===== src/rtl/btn_press_encoder.sv =====
`default_nettype none
// ============================================================================
// Module   : btn_press_encoder
// Brief    : Synchronises and debounces three raw game buttons, encodes each
//            accepted press into a 2-bit code and hands it to the game
//            controller as a single valid/ready transaction per press.
// Revision : 1.0 - initial release
// ============================================================================
module btn_press_encoder #(
    parameter int DEBOUNCE_CYCLES = 500000,
    parameter int CNT_W           = 20,
    parameter bit BTN_ACTIVE_LOW  = 1'b0
) (
    input  logic       clock,
    input  logic       reset,
    input  logic [2:0] btn,
    input  logic       press_ready,
    output logic       press_valid,
    output logic [1:0] press_code,
    output logic       multi_err,
    output logic       busy
);

    // FSM state encoding
    localparam logic [2:0] S_IDLE             = 3'd0;
    localparam logic [2:0] S_DEBOUNCE         = 3'd1;
    localparam logic [2:0] S_WAIT_ACCEPT      = 3'd2;
    localparam logic [2:0] S_WAIT_RELEASE     = 3'd3;
    localparam logic [2:0] S_RELEASE_DEBOUNCE = 3'd4;

    // Terminal count: the compare value reached after DEBOUNCE_CYCLES stable cycles
    localparam logic [CNT_W-1:0] c_CNT_LAST   = CNT_W'(DEBOUNCE_CYCLES - 1);
    localparam logic [CNT_W-1:0] c_CNT_ZERO   = '0;
    localparam logic [CNT_W-1:0] c_CNT_ONE    = {{(CNT_W-1){1'b0}}, 1'b1};
    // Inversion mask so that the rest of the design always sees 1 = pressed
    localparam logic [2:0]       c_BTN_INVERT = {3{BTN_ACTIVE_LOW}};

    logic [2:0]       r_sync1;
    logic [2:0]       r_sync2;
    logic [2:0]       r_state;
    logic [2:0]       r_cand;
    logic [CNT_W-1:0] r_cnt;
    logic             r_press_valid;
    logic [1:0]       r_press_code;
    logic             r_multi_err;
    logic             r_busy;

    logic [2:0]       w_btn_norm;
    logic [2:0]       w_s;
    logic             w_any;
    logic             w_one_hot;
    logic             w_cnt_done;
    logic [1:0]       w_cand_code;

    assign w_btn_norm = btn ^ c_BTN_INVERT;
    assign w_s        = r_sync2;
    assign w_any      = |w_s;
    assign w_one_hot  = (w_s == 3'b001) || (w_s == 3'b010) || (w_s == 3'b100);
    assign w_cnt_done = (r_cnt == c_CNT_LAST);

    // Map the latched one-hot candidate onto the game's sequence numbering
    always_comb begin
        w_cand_code = 2'd0;
        case (r_cand)
            3'b001:  w_cand_code = 2'd0;
            3'b010:  w_cand_code = 2'd1;
            3'b100:  w_cand_code = 2'd2;
            default: w_cand_code = 2'd0;
        endcase
    end

    // Two-flop synchroniser per button bit for the asynchronous pin inputs
    always_ff @(posedge clock or posedge reset) begin
        if (reset) begin
            r_sync1 <= 3'b000;
            r_sync2 <= 3'b000;
        end else begin
            r_sync1 <= w_btn_norm;
            r_sync2 <= r_sync1;
        end
    end

    // Press/release debounce FSM with registered handshake and status outputs
    always_ff @(posedge clock or posedge reset) begin
        if (reset) begin
            r_state       <= S_IDLE;
            r_cand        <= 3'b000;
            r_cnt         <= c_CNT_ZERO;
            r_press_valid <= 1'b0;
            r_press_code  <= 2'd0;
            r_multi_err   <= 1'b0;
            r_busy        <= 1'b0;
        end else begin
            // multi_err is a single-cycle pulse unless re-raised below
            r_multi_err <= 1'b0;

            case (r_state)
                S_IDLE: begin
                    if (w_one_hot) begin
                        r_cand  <= w_s;
                        r_cnt   <= c_CNT_ZERO;
                        r_state <= S_DEBOUNCE;
                        r_busy  <= 1'b1;
                    end else if (w_any) begin
                        // Chord from idle: flag it and wait for all buttons up
                        r_multi_err <= 1'b1;
                        r_state     <= S_WAIT_RELEASE;
                        r_busy      <= 1'b1;
                    end
                end

                S_DEBOUNCE: begin
                    if (w_s != r_cand) begin
                        // Bounce, early release or a second button: start over
                        r_cnt   <= c_CNT_ZERO;
                        r_state <= S_IDLE;
                        r_busy  <= 1'b0;
                    end else if (w_cnt_done) begin
                        r_press_valid <= 1'b1;
                        r_press_code  <= w_cand_code;
                        r_state       <= S_WAIT_ACCEPT;
                    end else begin
                        r_cnt <= r_cnt + c_CNT_ONE;
                    end
                end

                S_WAIT_ACCEPT: begin
                    // Code stays put regardless of the buttons until consumed
                    if (r_press_valid && press_ready) begin
                        r_press_valid <= 1'b0;
                        r_state       <= S_WAIT_RELEASE;
                    end
                end

                S_WAIT_RELEASE: begin
                    if (!w_any) begin
                        r_cnt   <= c_CNT_ZERO;
                        r_state <= S_RELEASE_DEBOUNCE;
                    end
                end

                S_RELEASE_DEBOUNCE: begin
                    if (w_any) begin
                        // Any activity while releasing restarts the release wait
                        r_state <= S_WAIT_RELEASE;
                    end else if (w_cnt_done) begin
                        r_state <= S_IDLE;
                        r_busy  <= 1'b0;
                    end else begin
                        r_cnt <= r_cnt + c_CNT_ONE;
                    end
                end

                default: begin
                    r_state       <= S_IDLE;
                    r_cnt         <= c_CNT_ZERO;
                    r_press_valid <= 1'b0;
                    r_busy        <= 1'b0;
                end
            endcase
        end
    end

    assign press_valid = r_press_valid;
    assign press_code  = r_press_code;
    assign multi_err   = r_multi_err;
    assign busy        = r_busy;

endmodule
`default_nettype wire


===== config.mk =====
export PLATFORM = ihp-sg13g2
export DESIGN_NAME = btn_press_encoder
export DESIGN_NICKNAME = d
export VERILOG_FILES = /design/src/rtl/btn_press_encoder.sv
export SDC_FILE = /design/constraint.sdc
export NUM_CORES = 1
export LEC_CHECK = 0
export BUFFER_PORTS_ARGS = -buffer_cell sg13g2_buf_2
export CORE_AREA = 22 22 113 116
export CTS_CLUSTER_DIAMETER = 60
export DETAILED_ROUTE_END_ITERATION = 8
export DIE_AREA = 0 0 135 138
export SLEW_MARGIN = 20
export SYNTH_ARGS = -nofsm -noshare
export SYNTH_HDL_FRONTEND = slang
export SYNTH_SLANG_ARGS = --single-unit

===== constraint.sdc =====
create_clock -name clock -period 1.36 [get_ports clock]
set_input_delay 0.408 -clock clock [delete_from_list [all_inputs] [get_ports clock]]
set_output_delay 0.408 -clock clock [all_outputs]
set_load 0.02 [all_outputs]

# Word-level counts from Yosys, hierarchy flattened
# Cells that the tools add are included.
# word_totals
word_cells,78
in_bits,6
regBits,37
output_inout_bits,5
# classes
mux,29
n_eq_ne,22
add_sub_neg,1
bitwise_logic,4
n_reduce_logical,13
# op_table
operator,n
$mux 20,5
$pmux 20 s5,1
$mux 3,8
$add 20x1->20 const B,1
$eq 20x19->1 const B,1
$ne 2x2->1 const B,8
$pmux 3 s5,1
$eq 3x2->1 const B,4
$mux 1,11
$reduce_and 5->1,2
$eq 3x3->1 const B,3
$ne 3x3->1 const B,3
$reduce_and 4->1,2
$eq 3x1->1 const B,2
$reduce_or 3->1,2
$not 1->1,4
$pmux 1 s4,1
$pmux 2 s2,1
$logic_not 3->1,1
$ne 3x3->1,1
$pmux 1 s3,1
$reduce_and 3->1,1
$logic_or 1x1->1,2
$reduce_and 2->1,1
2 further kinds,2

# Logic depth before layout (Yosys ltp)
# Gate-level depths: netlist (run 1).
# depth
ltp_word,5
ltp_mapped,8
mapped_depth_nobuf,5

# Least setup slack after synthesis (run 1)
# OpenSTA, ideal clock, no wires.
# synth_path
path_kind,flip-flop to flip-flop
start,reg r_cnt[1]
end,reg r_state[0]
setup_ns,0.119
synth_period_minus_slack_ns,1.241
arrival_ns,1.121
path_slack_ns,0.119
path_stages_with_launch,7
n_path_buf,1
cell_sequence,dfrbpq_1 nand4_1 buf_4 or2_1 nor4_2 o21ai_1 mux2_1
# synth_between
elab_chain_cells,3
elab_cells_between_ends,4
# synth_rtl
element,line,source
from (decl),42,logic [CNT_W-1:0] r_cnt;
from (signal assigned),88,r_cnt <= c_CNT_ZERO;
from (signal assigned),101,r_cnt <= c_CNT_ZERO;
from (signal assigned),115,r_cnt <= c_CNT_ZERO;
$eq 20x19->1 (*),59,assign w_cnt_done = (r_cnt == c_CNT_LAST);
$ne 3x3->1 (no source line),--,
$reduce_and 5->1 (no source line) (*),--,
to (signal assigned),86,r_state <= S_IDLE;
to (signal assigned),102,r_state <= S_DEBOUNCE;
to (signal assigned),107,r_state <= S_WAIT_RELEASE;
to (decl),40,logic [2:0] r_state;
# Mark *: on every way between the ends. The rest lies on a longest branch, timed or not.
# A chain may end at the register's enable or synchronous reset.

# Final worst setup path (run 1)
# layout_path
start,reg r_cnt[3]
end,reg r_cnt[16]
# layout_between
elab_chain_cells,4
elab_cells_between_ends,6
# layout_rtl
element,line,source
$add 20x1->20 or $eq 20x19->1 (tied branches),"123, 150, 59",
$mux 20 (*),"118, 146",
$mux 20 (on tied branches),"143, 113",
$pmux 20 s5 (*),97,case (r_state)
# Mark *: on every way between the ends. The rest lies on a longest branch, timed or not. The select of a mux whose other input is x is not followed.

==> results of run 1 <==
==> kinds of logic after synthesis <==
kind of cell | after synthesis | share of synthesized area
buf+inv | 24 | 0.0464
simple gates | 86 | 0.241
mux | 7 | 0.0349
flops | 37 | 0.499
compound gates | 61 | 0.160
xor+xnor | 5 | 0.0200
==> registers in the layout, summed over array words and instances, names as in the netlist <==
name         count
r_cnt           20
r_cand           3
r_state          3
r_sync1          3
r_sync2          3
press_code       2
busy             1
multi_err        1
press_valid      1
==> metrics by stage <==
stage / total power [mW] / instances / worst slack [ns] / hold WS [ns]
2_1_floorplan: 2.24 / 220 / 0.101 / 0.184
3_3_place_gp: 2.50 / 251 / 0.0745 / 0.184
3_5_place_dp: 2.50 / 251 / 0.0578 / 0.184
4_1_cts: 3.00 / 263 / 0.0275 / 0.196
5_1_grt: 3.18 / 269 / -0.0210 / 0.206
6_report: 3.02 / 269 / 0.0886 / 0.196
==> placed cells by master (no fill, tap or decap), types with 10 or more instances in the layout <==
cell type  synthesis  routed
nand3_1           10      10
a21oi_1           23      23
dfrbpq_1          37      35
buf_1              4      25
buf_2              6      17
buf_4              1      11
nand2_1           11      11
inv_1             13      16
nor2_1            12      11
or3_1             14      14
o21ai_1           29      29
==> layer usage <==
metal | track usage | share of wire | vias up
Metal1 | - | - | 907
Metal2 | 0.118 | 0.52 | 796
Metal3 | 0.0749 | 0.46 | 22
Metal4 | 0 | 0.024 | 0
Metal5 | 0 | 0 | -
==> power by group through the flow <==
stage | clock (mW) | combinational [mW] | sequential [mW]
after floorplan | 0 | 0.525 | 1.71
after global placement | 0 | 0.776 | 1.72
after detailed placement | 0 | 0.776 | 1.72
after CTS | 0.516 | 0.781 | 1.71
after global routing | 0.556 | 0.909 | 1.72
final | 0.500 | 0.818 | 1.71
==> worst max-delay path: stages, from the launching register on <==
cell and delay, ns:
dfrbpq_1 0.20, nand4_1 0.14, buf_4 0.13, nor4_2 0.19
buf_2 0.14, nand3_1 0.12, or3_1 0.15, a21oi_1 0.07
==> timing repair <==
action / in CTS / in global routing
gates resized for setup: 0 / 6
endpoints found under the setup margin: 0 / 15
setup buffers: 0 / 6
==> layout make-up <==
cell class                 count  share of cell area
clock buffer                   9              0.0315
clock inverter                 3             0.00393
inverter                      13              0.0170
multi-input combinational    159               0.399
sequential                    37               0.437
timing repair buffer          48               0.111
==> worst max path at each step <==
stage	startpoint	endpoint	cells after the start
after floorplan	reset	busy	1
after global placement	r_sync2[2]	r_cnt[14]	7
after detailed placement	r_cnt[2]	r_cnt[16]	7
after CTS	r_cnt[2]	r_cnt[16]	7
after global routing	r_cnt[2]	r_cnt[18]	7
final	r_cnt[3]	r_cnt[16]	7
==> impl_results.md, run 1 <==
- CP endpoint kind: register
- Share of cells above drive strength 1: 0.164
- Pin count of the biggest net entering global routing: 9
- Leakage power: 277 nW
- Post-Synthesis Cells: 220
- Top cells by area, synth: dfrbpq_1 (50%), o21ai_1 (7.2%), a21oi_1 (5.7%), or3_1 (4.9%), mux2_1 (3.5%)
- CTS tree: built
- Final core occ: 0.504
- Starting DRT DRC Count: 95
- Site Rows: 24
- Register Area: approximately 0.0018 mm^2
- Max Buffers Root-to-Sink: 2
- Die width: between 100 and 150 um
- Fmax: ~790 MHz
- Post-Syn Nets: between 200 and 250
- Total gr overflow: 0
- Diodes inserted: 0
- Initial antenna violation count: 0
- Power Density: 729 mW/mm^2
- Final Instance Area: around 0.0042 mm^2
- Remaining DRCs: 0
- IO Pins: 11
- Final WL: between 5 and 6 mm
- Reg-to-reg startpoint: r_cnt[3]
- Max-fanout violation count: 0
- Yosys reg bits: 37
- CTS Root Cell: buf_4
- Combinational Power Share: 0.270
- Cts hold-fix bufs: 0
- CTS Buf Count: 9
- CP arrival: 1.37 ns
- Reg power frac: 0.564
- Max-cap violations: 0
- Fin. Hold Viols: 0
- Wire length on Metal4: 138 um
- Worst-Skew Late Latency: 0.22 ns
- R2r endpoint: r_cnt[16]
- Worst R2R Path Depth: 7
- Fin nets: approximately 270
- Worst VDD drop: slightly above 7000 uV
- CP max FO: 8
- Area leader, netlist: dfrbpq_1
- Clk_skew: roughly 0.0064 ns
- First-pass GRT wire length: 9.94 mm
- Worst rel slew slack: 0.890
- Htree depth: 3
- FF-to-FF setup slack: about 0.09 ns
- DR vias: between 1.5k and 2k
- Vias in the first global route: between 1.5k and 2k
- Metal3 wire length: roughly 2.7 mm
- Crit path kind: reg -> reg
- Critical Path Start Type: register
- Sw frac: 0.255
- Most frequently used flop master after synthesis: dfrbpq_1
- Initial core utilization: 0.442
- Synth cell types: 29
- Clock-pin slew on the worst setup and hold paths: about 0.04 ns
- Filler instances: between 400 and 500
- P_int: between 2 and 2.5 mW
- Most common cell in the synthesized netlist: dfrbpq_1
- P_sw: 0.770 mW
- Hold Crit Class: reg -> reg
- Setup TNS: 0 ns
- Vias/cell: 6.41
- DP HPWL: about 4.4 mm
- # Taps: 0
- GPL Wtd Cong: ~0.48
- Outcome: complete, no violations
- IO Port Bufs: 10
- Die footprint: approximately 0.019 mm^2
- Die height: 138 um
- Sequential area share after synthesis: 0.499
- Worst-Margin Slew: between 0.2 and 0.3 ns
- Total track usage: 0.0472
- Post-Syn Area: 0.00364 mm^2
- WP data required: roughly 1.5 ns
- Multi-input gate area: about 0.0017 mm^2
- Worst hold path startpoint: r_sync1[0]
- Area Overhead vs Synth: 14.2%
- DR WL/cell: roughly 22 um
- Routed Antenna Nets: 0
- DP Area: just under 0.004 mm^2
- Yosys top cell area share: 0.499
- Final period demand of the worst path: approximately 1.3 ns
- Drt pass-1 iters: 4
- WHS Endpoint: r_sync2[0]
- Syn Area/Cell: around 17 um^2
- Final setup vio count: 0
- Ys Warns: 1
- Floorplan Core Area: 0.00823 mm^2
- Final slew viol count: 0
- Hold Path Stages: 0
- Synth cell count leaders: dfrbpq_1 (37), o21ai_1 (29), a21oi_1 (23), or3_1 (14), inv_1 (13)
- WL Metal2: slightly above 3 mm
- CTS Sinks: 37
- Clock network power share: 0.165
- Tcrit/Tclk final: 0.935
No activity file was read; power rests on OpenSTA's default activity.
==> inputs of run 2 (changes only) <==
--- a/config.mk
+++ b/config.mk
@@ -10,6 +10,7 @@
 export CTS_CLUSTER_DIAMETER = 60
 export DETAILED_ROUTE_END_ITERATION = 8
 export DIE_AREA = 0 0 135 138
+export SETUP_SLACK_MARGIN = 0.3
 export SLEW_MARGIN = 20
 export SYNTH_ARGS = -nofsm -noshare
 export SYNTH_HDL_FRONTEND = slang
==> impl_results.md, run 2 (synthesis gave the netlist of run 1 again) <==
- Fmax: 811 MHz (+3.1%)
- CTS Buf Count: 9 (unchanged)
- CP arrival: 1.34 ns (-0.03 ns)
- CP endpoint kind: register
- Vias in the first global route: 1780 (+2.8%)
- WP data required: 1.47 ns (about the same)
- Worst-Skew Late Latency: 0.24 ns (+0.02 ns)
- Metal3 wire length: 2.76 mm (+3.4%)
- Crit path buffers/inverters: 3 (+1)
- Cts hold-fix bufs: 0 (unchanged)
- PnR Total Power: 3.21 mW (+6.2%)
- Worst rel slew slack: 0.909 (+0.0191)
- Tcrit/Tclk final: 0.907 (-0.0277)
- Critical Path Start: r_cnt[3]
- Most frequent cells in the layout: buf_1 (42), o21ai_1 (29), dfrbpq_1 (26)
- Pin count of the biggest net entering global routing: 9 (unchanged)
- Max-fanout violation count: 0 (unchanged)
- Hold Crit Class: reg -> reg
- Total gr overflow: 0 (unchanged)
- Max Buffers Root-to-Sink: 2 (unchanged)
- FF-to-FF setup slack: 0.13 ns (+0.04 ns)
- Setup TNS: 0 ns (unchanged)
- Filler instances: 474 (+0.85%)
- RSZ-0062 raised after global routing: true
- GPL Wtd Cong: 0.467 (-2.2%)
- CP endpoint: r_cnt[13]
- Final setup vio count: 0 (unchanged)
- CTS Root Cell: buf_4
- Wire length on Metal4: 155 um (+12%)
- Crit path kind: reg -> reg
- Max incr delay on CP: 0.19 ns (about the same)
- Total track usage: 0.0486 (+0.00136)
- # Taps: 0 (unchanged)
- DR vias: 1788 (+3.7%)
- CTS Sinks: 37 (unchanged)
- Site Rows: 24 (unchanged)
- CP max FO: 5 (-3)
- Initial core utilization: 0.442 (unchanged)
- Multi-input gate area: 0.00176 mm^2 (+6.0%)
- Starting DRT DRC Count: 116 (+22%)
- Vias/cell: 6.19 (-3.5%)
- Final WL: 6.39 mm (+9.0%)
- Biggest register: r_cnt
- Die height: 138 um (unchanged)
- Share of cells above drive strength 1: 0.260 (+0.0959)
- Initial antenna violation count: 0 (unchanged)
- Routed Antenna Nets: 0 (unchanged)
- DR WL/cell: 22.1 um (+1.4%)
- Final slew viol count: 0 (unchanged)
- Final period demand of the worst path: 1.23 ns (-0.0377 ns)
- CP max-delay cell: dfrbpq_2
- DP HPWL: 4.17 mm (-4.1%)
- Stages on worst setup path: 8 (+1)
- Drt pass-1 iters: 4 (unchanged)
- Critical path's most frequent cell: buf_1
- R2r endpoint: r_cnt[13]
- Reg-to-reg startpoint: r_cnt[3]
- Most common cell after layout, fill and taps aside: buf_1
- Leakage power: 259 nW (-6.4%)
- Floorplan Core Area: 0.00823 mm^2 (unchanged)
- Power Density: 728 mW/mm^2 (-0.14%)
- Outcome: complete, no violations
- Worst-Margin Slew: 0.228 ns (-0.0478 ns)
- Crit path cell chain: nand4_1, buf_2, buf_1, buf_1, or2_2, or4_1, or3_1, a21oi_1
- Register Area: 0.00183 mm^2 (+0.90%)
- Worst VDD drop: 6240 uV (-13%)
- CTS tree: built
- Htree depth: 3 (unchanged)
- Clock-pin slew on the worst setup and hold paths: 0.04 ns (about the same)
- Largest register FFs: 20 (unchanged)
- Die width: 135 um (unchanged)
- IO Pins: 11 (unchanged)
- Die footprint: 0.0186 mm^2 (unchanged)
- Remaining DRCs: 0 (unchanged)
- Crit-path leading delay family: simple AND/OR/NAND/NOR gates
- WL Metal2: 3.47 mm (+14%)
- Hold Path Stages: 0 (unchanged)
- IO Port Bufs: 10 (unchanged)
- First-pass GRT wire length: 10.1 mm (+2.0%)
- Critical Path Start Type: register
- Worst R2R Path Depth: 8 (+1)
- Max-cap violations: 0 (unchanged)
- Clk_skew: 0.00984 ns (+0.00341 ns)
- Area Overhead vs Synth: 21.4%
- Diodes inserted: 0 (unchanged)
- Fin. Hold Viols: 0 (unchanged)
- Fin nets: 290 (+5.8%)
-- run 2: cell types whose count changed in the layout (fill, tap and decap cells not counted), moves of 2 or more --
cell and delta:
a21oi_2 +10, nand2_2 +2, nor3_1 -3, buf_2 +4
nor3_2 +3, nand2_1 -2, dfrbpq_1 -9, a21oi_1 -10
dfrbpq_2 +9, buf_1 +17
-- run 2: repair_timing --
action | 4_1_cts | 5_1_grt
resized for setup | 22 | 14
endpoints found under the setup margin | 30 | 30
pin swaps | 22 | 17
setup buffers | 27 | 5
-- run 2: per-stage QoR --
stage | worst slack, ns | hold slack (ns) | util | instances | area, um^2
CTS | 0.145 | 0.196 | 0.523 | 284 | 4310
detailed placement | 0.0782 | 0.185 | 0.464 | 241 | 3820
finish | 0.126 | 0.196 | 0.536 | 289 | 4410
global route | 0.0510 | 0.200 | 0.536 | 289 | 4410
floorplan | 0.178 | 0.184 | - | 220 | 3710
global placement | 0.0729 | 0.185 | 0.464 | 241 | 3820
-- run 2: worst min path at each step --
stage / endpoint / slack [ns] / startpoint
after floorplan: r_sync2[0] / 0.18 / r_sync1[0]
after global placement: r_sync2[0] / 0.18 / r_sync1[0]
after detailed placement: r_sync2[0] / 0.18 / r_sync1[0]
after CTS: r_sync2[1] / 0.20 / r_sync1[1]
after global routing: r_sync2[2] / 0.20 / r_sync1[2]
final: r_sync2[2] / 0.20 / r_sync1[2]
-- run 2: area by class of cell --
class                   instances  share of cell area
flip-flops and latches         37               0.415
multi-input cells             159               0.398
clock inverters                 3             0.00370
inverters                      13              0.0164
repair buffers                 64               0.130
clock buffers                  13              0.0362
-- run 2: where the power goes --
group / internal (mW) / switching, mW / total [mW]
logic: 0.446 / 0.506 / 0.952
clock network: 0.282 / 0.272 / 0.554
registers: 1.64 / 0.0679 / 1.71
-- run 2: routing by layer --
metal	GRT usage	part of all wire	vias to the layer above
Metal1	-	-	949
Metal2	0.126	0.54	814
Metal3	0.0736	0.43	25
Metal4	0	0.024	0
Metal5	0	0	-
==> inputs of run 3 (changes only) <==
--- a/config.mk
+++ b/config.mk
@@ -8,8 +8,10 @@
 export BUFFER_PORTS_ARGS = -buffer_cell sg13g2_buf_2
 export CORE_AREA = 22 22 113 116
 export CTS_CLUSTER_DIAMETER = 60
+export CTS_CLUSTER_SIZE = 4
 export DETAILED_ROUTE_END_ITERATION = 8
 export DIE_AREA = 0 0 135 138
+export RECOVER_POWER = 25
 export SETUP_SLACK_MARGIN = 0.3
 export SLEW_MARGIN = 20
 export SYNTH_ARGS = -nofsm -noshare
==> impl_results.md, run 3 (synthesis gave the netlist of run 1 again) <==
- Clock-pin slew on the worst setup and hold paths: 0.04 ns (about the same)
- Htree depth: 3 (unchanged)
- DR vias: 1789 (+0.056%)
- GR Util Metal4: 0 (unchanged)
- Worst R2R Path Depth: 8 (unchanged)
- RSZ-0062 raised after global routing: true
- Initial core utilization: 0.442 (unchanged)
- Share of cells above drive strength 1: 0.256 (-0.00346)
- Total gr overflow: 0 (unchanged)
- Biggest register: r_cnt
- CP arrival: 1.34 ns (about the same)
- Largest register FFs: 20 (unchanged)
- Max incr delay on CP: 0.19 ns (about the same)
- Fmax: 811 MHz (unchanged)
- Metal2 Use GR: 0.126 (unchanged)
- Setup TNS: 0 ns (unchanged)
- Reg-to-reg startpoint: r_cnt[3]
- CP endpoint kind: register
- DP HPWL: 4.17 mm (unchanged)
- Worst-Skew Late Latency: 0.24 ns (about the same)
- Power Density: 728 mW/mm^2 (about the same)
- Diodes inserted: 0 (unchanged)
- Clock network power share: 0.172 (about the same)
- CP max FO: 5 (unchanged)
- Final core occ: 0.536 (about the same)
- GPL Wtd Cong: 0.467 (unchanged)
- Hold slack final: 0.196 ns (unchanged)
- Die width: 135 um (unchanged)
- Fin nets: 290 (unchanged)
- Metal3 Usage GRT: 0.0736 (unchanged)
- Critical Path Start Type: register
- Max Buffers Root-to-Sink: 2 (unchanged)
- Clk_skew: 0.00984 ns (+0.0000000100 ns)
- CTS Buf Count: 9 (unchanged)
- Initial antenna violation count: 0 (unchanged)
- Total track usage: 0.0486 (unchanged)
- Max-fanout violation count: 0 (unchanged)
- WP data required: 1.47 ns (about the same)
- Site Rows: 24 (unchanged)
- Sw frac: 0.263 (about the same)
- Area Overhead vs Synth: 21.4% (about the same)
- IO Port Bufs: 10 (unchanged)
- Hold Path Stages: 0 (unchanged)
- CTS Sinks: 37 (unchanged)
- CP max-delay cell: dfrbpq_2
- Worst rel slew slack: 0.909 (about the same)
- Vias/cell: 6.19 (about the same)
- Combinational Power Share: 0.296 (about the same)
- Remaining DRCs: 0 (unchanged)
- Routed Antenna Nets: 0 (unchanged)
- Final period demand of the worst path: 1.23 ns (unchanged)
- Tcrit/Tclk final: 0.907 (unchanged)
- WHS Endpoint: r_sync2[2]
- Critical path's most frequent cell: buf_1
- Pin count of the biggest net entering global routing: 9 (unchanged)
- Fin. Hold Viols: 0 (unchanged)
- Worst hold path startpoint: r_sync1[2]
- Global routing's busiest layer: Metal2
- Worst-Margin Slew: 0.228 ns (+0.000270 ns)
- P_int: 2.37 mW (about the same)
- Most frequent cells in the layout: buf_1 (42), o21ai_1 (29), dfrbpq_1 (26)
- Worst VDD drop: 6240 uV (unchanged)
- DR WL/cell: 22.1 um (unchanged)
- Crit path cell chain: nand4_1, buf_2, buf_1, buf_1, or2_2, or4_1, or3_1, a21oi_1
- # Taps: 0 (unchanged)
- Final WS setup: 0.126 ns (unchanged)
- Floorplan Core Area: 0.00823 mm^2 (unchanged)
- P_sw: 0.846 mW (about the same)
- Final WL: 6.39 mm (unchanged)
- Crit path kind: reg -> reg
- Final setup vio count: 0 (unchanged)
- CTS Root Cell: buf_4
- Cts hold-fix bufs: 0 (unchanged)
- Vias in the first global route: 1780 (unchanged)
- Final slew viol count: 0 (unchanged)
- Max-cap violations: 0 (unchanged)
- Die height: 138 um (unchanged)
- R2r endpoint: r_cnt[13]
- Most common cell after layout, fill and taps aside: buf_1
- Hold Crit Class: reg -> reg
- FF-to-FF setup slack: 0.13 ns (about the same)
- IO Pins: 11 (unchanged)
- Die footprint: 0.0186 mm^2 (unchanged)
- Filler instances: 474 (unchanged)
- Reg power frac: 0.531 (about the same)
- Worst slack at placement: 0.0782 ns (unchanged)
- First-pass GRT wire length: 10.1 mm (unchanged)
- CTS tree: built
- Starting DRT DRC Count: 116 (unchanged)
- Drt pass-1 iters: 4 (unchanged)
- Leakage power: 259 nW (about the same)
- Outcome: complete, no violations
-- run 3: through the flow --
stage	total power [mW]	instances	cell area [um^2]
finish	3.21	289	4410
floorplan	2.36	220	3710
CTS	3.16	284	4310
detailed placement	2.43	241	3820
global placement	2.42	241	3820
global route	3.36	289	4410
-- run 3: layer usage --
metal	wire (um)	part of all wire	vias to the layer above
Metal1	-	-	949
Metal2	3470	0.54	815
Metal3	2760	0.43	25
Metal4	155	0.024	0
Metal5	0	0	-
-- run 3: worst max-delay path: cells and delay by family, from the launching register on --
kind            cells  cell delay, ns
flops               1            0.19
simple gates        4            0.59
buf+inv             3            0.27
compound gates      1            0.06
-- run 3: worst max path at each step --
stage / startpoint / to / slack (ns) / depth (start not counted)
2_1_floorplan: r_cnt[0] / r_state[0] / 0.18 / 6
3_3_place_gp: r_sync2[0] / r_cnt[0] / 0.07 / 7
3_5_place_dp: r_sync2[0] / r_cnt[14] / 0.08 / 7
4_1_cts: r_cnt[1] / r_state[1] / 0.14 / 7
5_1_grt: r_cnt[3] / r_cnt[18] / 0.05 / 8
6_report: r_cnt[3] / r_cnt[13] / 0.13 / 8
-- run 3: final cells by class --
type                    instances  area [um^2]  area share
flip-flops and latches         37         1830       0.415
multi-input cells             159         1760       0.398
repair buffers                 64          575       0.130
clock buffers                  13          160      0.0362
inverters                      13         70.8      0.0160
clock inverters                 3         16.3     0.00370
-- run 3: power groups by stage --
| stage | combinational, mW | sequential (mW) | clock, mW |
|---|---|---|---|
| after floorplan | 0.642 | 1.72 | 0 |
| after global placement | 0.696 | 1.73 | 0 |
| after detailed placement | 0.696 | 1.73 | 0 |
| after CTS | 0.884 | 1.71 | 0.572 |
| after global routing | 1.03 | 1.72 | 0.612 |
| final | 0.952 | 1.71 | 0.554 |
-- run 3: timing repair --
item	in CTS	in global routing
gates resized for setup	22	14
setup endpoints to repair	30	30
setup buffers	27	5
pin swaps	22	17
